$ cat config.mk
export PLATFORM = asap7
export DESIGN_NAME = plab4_net_router_output_ctrl
export DESIGN_NICKNAME = d
export VERILOG_FILES = /design/src/rtl/plab4_net_pkg.sv /design/src/rtl/plab4_net_rr_arb_core.sv /design/src/rtl/plab4_net_router_output_ctrl.sv
export SDC_FILE = /design/constraint.sdc
export NUM_CORES = 1
export LEC_CHECK = 0
export BUFFER_PORTS_ARGS = -buffer_cell BUFx2_ASAP7_75t_R
export CAP_MARGIN = 20
export CELL_PAD_IN_SITES_DETAIL_PLACEMENT = 0
export CELL_PAD_IN_SITES_GLOBAL_PLACEMENT = 1
export CORE_MARGIN = 3
export CORE_UTILIZATION = 42
export CORNER = TC
export CTS_CLUSTER_SIZE = 8
export DETAILED_ROUTE_END_ITERATION = 10
export PLACE_DENSITY = 0.86
export SLEW_MARGIN = 10
export SYNTH_ARGS = -nofsm -noshare
export SYNTH_HDL_FRONTEND = slang
export SYNTH_SLANG_ARGS = --single-unit
$ cat constraint.sdc
# times in ps, capacitances in fF
create_clock -name clk -period 772 [get_ports clk]
set_input_delay 115.8 -clock clk [delete_from_list [all_inputs] [get_ports clk]]
set_output_delay 115.8 -clock clk [all_outputs]
set_load 0.5 [all_outputs]
$ cat src/rtl/plab4_net_pkg.sv
// Shared definitions for the ring-network router blocks.
//   PREV / TERM / NEXT : request/grant bit index of each input ctrl
//   c_num_reqs         : number of requesters per output port (reqs width)
//   rotl_onehot()      : rotate a vector left by one within its low n bits
package plab4_net_pkg;

    localparam int PREV = 0;
    localparam int TERM = 1;
    localparam int NEXT = 2;

    localparam int c_num_reqs = 3;

    // Working width for rotl_onehot(); callers zero-extend into it and
    // truncate back, so one function serves any requester count up to this.
    localparam int c_max_reqs = 16;

    // Bit n-1 wraps around to bit 0; bits at or above n are cleared.
    function automatic logic [c_max_reqs-1:0] rotl_onehot(
        input logic [c_max_reqs-1:0] v,
        input int                    n
    );
        logic [c_max_reqs-1:0] mask;
        mask = {c_max_reqs{1'b1}} >> (c_max_reqs - n);
        return ((v << 1) | (v >> (n - 1))) & mask;
    endfunction

endpackage

$ cat src/rtl/plab4_net_rr_arb_core.sv
// Combinational variable-priority arbiter.
//   reqs       in   request vector
//   prio       in   one-hot: the bit where the search starts
//   grant      out  one-hot winner, zero when reqs == 0
//   grant_idx  out  index of the winner, zero when there is none
// The search starts at the prio bit and walks upward, wrapping from the top
// bit back to bit 0. Walking a doubled range covers the wrap without any
// modulo on a run-time value.
module plab4_net_rr_arb_core
    import plab4_net_pkg::*;
#(
    parameter  int p_num_reqs  = c_num_reqs,
    localparam int c_sel_nbits = (p_num_reqs > 1) ? $clog2(p_num_reqs) : 1
)(
    input  logic [p_num_reqs-1:0]  reqs,
    input  logic [p_num_reqs-1:0]  prio,
    output logic [p_num_reqs-1:0]  grant,
    output logic [c_sel_nbits-1:0] grant_idx
);

    logic armed;  // the prio bit has been passed in the walk
    logic found;  // a winner has been picked

    always_comb begin
        // NOTE: every variable gets a value before any branch so no latch is
        // inferred; blocking '=' lets later iterations see earlier updates.
        grant     = '0;
        grant_idx = '0;
        armed     = 1'b0;
        found     = 1'b0;
        for (int i = 0; i < 2 * p_num_reqs; i++) begin
            if (prio[i % p_num_reqs]) begin
                armed = 1'b1;
            end
            if (armed && !found && reqs[i % p_num_reqs]) begin
                found                  = 1'b1;
                grant[i % p_num_reqs]  = 1'b1;
                grant_idx              = c_sel_nbits'(i % p_num_reqs);
            end
        end
    end

endmodule

$ cat src/rtl/plab4_net_router_output_ctrl.sv
// Per-output-port control of the ring router: round-robin arbitration among
// the input ctrls requesting this output, with one priority pointer per
// security domain so arbitration history never leaks across domains.
//   clk      in   clock
//   reset_n  in   asynchronous reset, active-low
//   cur_sd   in   current security domain (out of range -> domain 0)
//   reqs     in   request bit from each input ctrl (PREV, TERM, NEXT)
//   grants   out  one-hot grant, zero when no transfer happens this cycle
//   out_val  out  a message is offered downstream (independent of out_rdy)
//   out_rdy  in   downstream accepts the message
//   sel      out  crossbar select = index of the granted input, else 0
// The per-domain priority registers are the only state; every output is
// combinational from them and the inputs.
module plab4_net_router_output_ctrl
    import plab4_net_pkg::*;
#(
    parameter  int                    p_num_reqs       = c_num_reqs,
    parameter  int                    p_num_domains    = 2,
    parameter  logic [p_num_reqs-1:0] p_priority_reset = {{(p_num_reqs-1){1'b0}}, 1'b1},
    localparam int                    c_sel_nbits      = (p_num_reqs > 1) ? $clog2(p_num_reqs) : 1,
    localparam int                    c_sd_nbits       = (p_num_domains > 1) ? $clog2(p_num_domains) : 1
)(
    input  logic                   clk,
    input  logic                   reset_n,
    input  logic [c_sd_nbits-1:0]  cur_sd,
    input  logic [p_num_reqs-1:0]  reqs,
    output logic [p_num_reqs-1:0]  grants,
    output logic                   out_val,
    input  logic                   out_rdy,
    output logic [c_sel_nbits-1:0] sel
);

    logic [p_num_reqs-1:0]  prio_q [p_num_domains];
    logic [c_sd_nbits-1:0]  sd_idx;
    logic [p_num_reqs-1:0]  prio_cur;
    logic [p_num_reqs-1:0]  arb_grant;
    logic [c_sel_nbits-1:0] arb_idx;
    logic [p_num_reqs-1:0]  prio_next;
    logic                   xfer;

    // Domain labels beyond the register array fall back to domain 0.
    always_comb begin
        sd_idx = (int'(cur_sd) < p_num_domains) ? cur_sd : '0;
    end

    assign prio_cur = prio_q[sd_idx];

    plab4_net_rr_arb_core #(
        .p_num_reqs (p_num_reqs)
    ) u_arb (
        .reqs      (reqs),
        .prio      (prio_cur),
        .grant     (arb_grant),
        .grant_idx (arb_idx)
    );

    // Outputs are gated by reset_n directly so they drop the moment reset
    // asserts, not at the next edge.
    assign out_val   = reset_n & (|reqs);
    assign grants    = (reset_n && out_rdy) ? arb_grant : '0;
    assign xfer      = |grants;
    assign sel       = xfer ? arb_idx : '0;

    // The input just after the winner gets first chance next time.
    assign prio_next = p_num_reqs'(rotl_onehot(c_max_reqs'(grants), p_num_reqs));

    always_ff @(posedge clk or negedge reset_n) begin
        if (!reset_n) begin
            // NOTE: this array is a handful of flops, not a RAM, so every
            // entry is reset; arbitration must start from a known pointer.
            for (int d = 0; d < p_num_domains; d++) begin
                prio_q[d] <= p_priority_reset;
            end
        end else if (xfer) begin
            prio_q[sd_idx] <= prio_next;
        end
    end

endmodule

[Word level (Yosys, flattened, before mapping)]
Cells that the tools add are included.
Operators by class
  multiplexer cells: 29
  bitwise gates (word level): 3
  reduce and logical (&&, ||, !) cells: 20
  magnitude comparators: 2
Operators by type and width (number)
  $mux 1: 17
  $mux 3: 5
  $logic_and 1x1->1: 13
  $mux 2: 5
  $bwmux 6: 1
  $reduce_or 3->1: 2
  $logic_not 1->1: 5
  $demux 3 s1: 1
  $or 3x1->3: 1
  $ge 2x2->1 const B: 1
  $lt 2x1->1 const B: 1
  $not 1->2: 1
  $and 1x1->1: 1
Storage, ports and cells
  logic and storage cells: 56
  input bits: 7
  register bits after elaboration: 6

[Longest topological paths before layout]
  depth after elaboration: 30
  depth in mapped cells: 7
  gate-level depth less buffers: 5

[Cells and area by module]
From an unflattened synthesis, not the netlist that was laid out.
Unflattened totals
  cells, all modules: 68
  area total of the unflattened synthesis: 7.902 um^2
Modules (own cells, without submodules)
  plab4_net_router_output_ctrl: times used 1, seq. area each 2.274 um^2, cells each 51, area an instance 6.546 um^2
  plab4_net_rr_arb_core: times used 1, seq. area each 0.000 um^2, cells each 17, area an instance 1.356 um^2

[Worst setup path before layout]
OpenSTA, ideal clock, no wires.
  path kind: input to output
  from: input cur_sd
  to: output sel[1]
  arrival time: 245.1 ps
  path buffers: 1
  stages: 5
  setup slack: 411.1 ps
  cell sequence: INVx2 > AO211x2 > AND4x2 > AND2x2 > BUFx2
Between the ends
  word-level cells in the longest chain between the ends: 30
  elaborated cells between the ends (all ways): 43
  classes of those cells: mux (25); bitwise (1); reduce/logical (17)
Ends and longest elaborated chain
  from (decl): line plab4_net_router_output_ctrl.sv:25  | input logic [c_sd_nbits-1:0] cur_sd,
  $not 1->2 (not written as such) (*): line plab4_net_router_output_ctrl.sv:46  | assign prio_cur = prio_q[sd_idx];
  $mux 3 (not written as such) (*) (3 in a row): line plab4_net_router_output_ctrl.sv:46
  $mux 1: line plab4_net_rr_arb_core.sv:32  | if (prio[i % p_num_reqs]) begin
  $logic_and 1x1->1: line plab4_net_rr_arb_core.sv:35  | if (armed && !found && reqs[i % p_num_reqs]) begin
  $mux 1: line plab4_net_rr_arb_core.sv:35
  $logic_not 1->1: line plab4_net_rr_arb_core.sv:35
  $logic_and 1x1->1 (2 in a row): line plab4_net_rr_arb_core.sv:35
  $mux 1: line plab4_net_rr_arb_core.sv:35
  [... 11 more ...]
  $mux 1: line plab4_net_rr_arb_core.sv:35
  $logic_not 1->1: line plab4_net_rr_arb_core.sv:35
  $logic_and 1x1->1 (2 in a row): line plab4_net_rr_arb_core.sv:35
  $mux 1 (*): line plab4_net_rr_arb_core.sv:35
  $mux 3 (*): line plab4_net_router_output_ctrl.sv:60  | assign grants = (reset_n && out_rdy) ? arb_grant : '0;
  net grants[2]: line plab4_net_router_output_ctrl.sv:27  | output logic [p_num_reqs-1:0] grants,
  $reduce_or 3->1 (*): line plab4_net_router_output_ctrl.sv:61  | assign xfer = |grants;
  $mux 2 (*): line plab4_net_router_output_ctrl.sv:62  | assign sel = xfer ? arb_idx : '0;
  to (decl): line plab4_net_router_output_ctrl.sv:30  | output logic [c_sel_nbits-1:0] sel
The timed path passes the listed nets; every way through them passes the cells marked *. The select of a mux whose other input is x is not followed.

[Final worst setup path]
  from: input cur_sd
  to: output grants[0]
Between the ends
  word-level cells in the longest chain between the ends: 20
  elaborated cells between the ends (all ways): 23
  classes of those cells: mux (12); bitwise (1); reduce/logical (10)
Ends and longest elaborated chain (line)
  $not 1->2 (not written as such) (*): plab4_net_router_output_ctrl.sv:46
  $mux 3 (not written as such) (*) (3 in a row): plab4_net_router_output_ctrl.sv:46
  $mux 1: plab4_net_rr_arb_core.sv:32
  $logic_and 1x1->1: plab4_net_rr_arb_core.sv:35
  $mux 1: plab4_net_rr_arb_core.sv:35
  $logic_not 1->1: plab4_net_rr_arb_core.sv:35
  $logic_and 1x1->1 (2 in a row): plab4_net_rr_arb_core.sv:35
  $mux 1: plab4_net_rr_arb_core.sv:35
  $logic_not 1->1: plab4_net_rr_arb_core.sv:35
  $logic_and 1x1->1 (2 in a row): plab4_net_rr_arb_core.sv:35
  $mux 1: plab4_net_rr_arb_core.sv:35
  $logic_not 1->1: plab4_net_rr_arb_core.sv:35
  $logic_and 1x1->1 (2 in a row): plab4_net_rr_arb_core.sv:35
  $mux 1 (*): plab4_net_rr_arb_core.sv:35
  $mux 3 (*): plab4_net_router_output_ctrl.sv:60
  to (decl): plab4_net_router_output_ctrl.sv:27
Mark *: on every way between the ends. The rest lies on a longest branch, timed or not. The select of a mux whose other input is x is not followed.

==> metrics.md <==
| Metric | Value |
|---|---|
| Outcome | `complete, no violations` |
| Register area share after synthesis | `0.298` |
| WHS | `between 70 and 80 ps` |
| Die Wd | `10.3 µm` |
| First-pass GRT wire length | `~260 µm` |
| R2r startpoint | `prio_q[3]` |
| Flop2flop setup slack | `~470 ps` |
| Setup Buffers After CTS | `0` |
| Clock latency on the worst-skew pair | `~35 ps` |
| Fmax | `approximately 2300 MHz` |
| Setup TNS | `0 ps` |
| CP arrival | `approximately 320 ps` |
| Ys Warns | `1` |
| Hold_buf cts | `0` |
| Power Density | `about 3600 mW/mm²` |
| Pleak | `about 6.3 nW` |
| Seq cells post-synth | `6` |
| Hold path cells | `2` |
| Syn Std Cell Area | `between 7 and 8 µm²` |
| 1st-pass router iterations | `3` |
| Reg clk slew, reported paths | `13 ps` |
| Worst Hold Path EP | `prio_q[1]` |
| Vias in the first global route | `approximately 550` |
| Pre-CTS setup slack | `~330 ps` |
| IO Count | `13` |
| Required @ worst endpoint | `approximately 660 ps` |
| Hold Fails Final Rpt | `0` |
| Placed cell count | `100` |
| Post-synth top area cell | `DFFASRHQNx1` |
| Setup Skew | `roughly 1.4 ps` |
| Most frequent cells in the layout | `15 x BUFx2, 6 x AO21x1, 6 x INVx1, 6 x DFFASRHQNx1, 6 x TIEHIx1` |
| # DRC | `0` |
| Worst setup SP type | `primary input` |
| Antenna cells | `0` |
| CTS tree | `built` |
| Fraction of registers with async set/reset | `1.00` |
| Fill cells | `about 110` |
| Max clock buf depth | `2` |
| Via count | `586` |
| Congestion Overflow GR | `0` |
| CTS Buf Count | `3` |
| Reg2reg path depth | `5` |
| Most common cell after layout, fill and taps aside | `BUFx2` |
| Synth area leaders | `DFFASRHQNx1 30%, AOI21x1 7.6%, AO21x1 6.9%` |
| Min-Delay Path Class | `reg2reg` |
| Largest Register | `prio_q` |
| Slew Limit Fails | `0` |
| Count of final setup violators | `0` |
| Share of layout cells above drive strength 1 | `0.387` |
| Max reg flops | `6` |
| Total clock sinks | `6` |
| Final WL | `around 170 µm` |
| Reg-to-Reg End | `prio_q[5]` |
| # port buffers | `12` |
| Crit Path Category | `in2out` |
| Synth cell types | `20` |
| Post-synth top flop | `DFFASRHQNx1` |
| Final antenna-violating net count | `0` |
| Hold path start | `prio_q[1]` |
| Starting Density | `0.480` |
| Final Wtd Congestion | `~0.5` |
| DR WL/cell | `roughly 1.6 µm` |
| Final min period | `between 400 and 500 ps` |
| Root buffer cell | `BUFx2` |
| Iteration-0 DRC Markers | `3` |
| Layout area overhead | `20.6%` |
| Core ar. | `about 16 µm²` |
| Cells after Synth | `60` |
| Largest net degree at the start of global routing | `15` |
| Max Cap Violations | `0` |
| Total power | `around 0.033 mW` |
| Leading registers by flop count | `prio_q (6)` |
| RSZ-0062 raised after global routing | `no` |
| Area share of the largest cell type after synthesis | `0.298` |
| # H-tree levels | `1` |
| Overall routing resource usage | `0.0190` |
| Slew HR | `0.738` |
| CP Max Fanout | `14` |
| Final net count | `84` |
| Post-route setup slack | `about 330 ps` |
| Number of core rows | `14` |
| Slew @ Worst Pin | `between 80 and 90 ps` |
| VDD IR-drop max | `about 550 µV` |
| Die height | `a little over 10 µm` |
| DR vias/cell | `approximately 5.7` |
| CP Capture Type | `output port` |
| Detailed placement HPWL | `roughly 140 µm` |
| Syn avg cell area | `roughly 0.13 µm²` |
| Layout Cells excl Fill | `103` |
| Post_cts resized | `0` |
| Die footprint | `about 110 µm²` |
| Final period util | `0.571` |
==> worst max path at each step <==
stage          slack [ps]    from   endpoint  cells after the start
3_5_place_dp          333  cur_sd  grants[0]                      6
6_report              331  cur_sd  grants[0]                      6
5_1_grt               322  cur_sd  grants[0]                      6
3_3_place_gp          331  cur_sd  grants[0]                      6
2_1_floorplan         411  cur_sd     sel[1]                      5
4_1_cts               332  cur_sd  grants[0]                      6
==> per-layer routing <==
metal | vias up | routed length (µm) | GRT usage
M4 | 9 | 13 | 0.0129
M6 | 0 | 0 | 0
M2 | 319 | 65 | 0.0369
M5 | 0 | 16 | 0.0134
M3 | 23 | 72 | 0.0313
M1 | 235 | - | -
M7 | - | 0 | 0
==> power by group <==
part | switching, mW | internal [mW] | leakage (nW)
clock network | 0.00327 | 0.00394 | 0.205
registers | 0.00296 | 0.0117 | 1.17
logic | 0.00569 | 0.00578 | 4.93
==> layout make-up <==
type | instances | area [µm²] | area share
sequential | 6 | 2.27 | 0.247
tie | 6 | 0.262 | 0.0285
inverter | 7 | 0.321 | 0.0348
clock buffer | 3 | 0.219 | 0.0237
multi-input combinational | 41 | 4.45 | 0.483
timing repair buffer | 12 | 0.875 | 0.0949
tap | 28 | 0.816 | 0.0886
==> cells by family (layout without fill, tap and decap cells) <==
| family | Yosys count | count (layout) | share of synthesized area |
|---|---|---|---|
| flops | 6 | 6 | 0.298 |
| other cells | 1 | 6 | 0.00573 |
| simple gates | 21 | 21 | 0.252 |
| compound gates | 20 | 20 | 0.330 |
| buf+inv | 12 | 22 | 0.115 |
==> critical path, stage by stage <==
cell      delay, ps
BUFx2            34
INVx2            32
AOI211x1         51
AOI21x1          51
INVx1            16
BUFx2            22
==> metrics by stage <==
stage | cell area, µm² | util
after global placement | 9.00 | 0.565
after CTS | 9.21 | 0.579
after floorplan | 7.86 | -
after global routing | 9.21 | 0.579
after detailed placement | 9.00 | 0.565
final | 9.21 | 0.579
==> synth_stat cells, drive strengths merged (2+ instances only) <==
cell type	instances
AO21	6
AND2	4
AO221	3
OA211	2
BUF	5
AND3	5
OAI22	2
NAND2	3
INV	7
AND4	3
AOI21	5
DFFASRHQN	6
NOR2	5
Power figures use the tool's default switching activity.
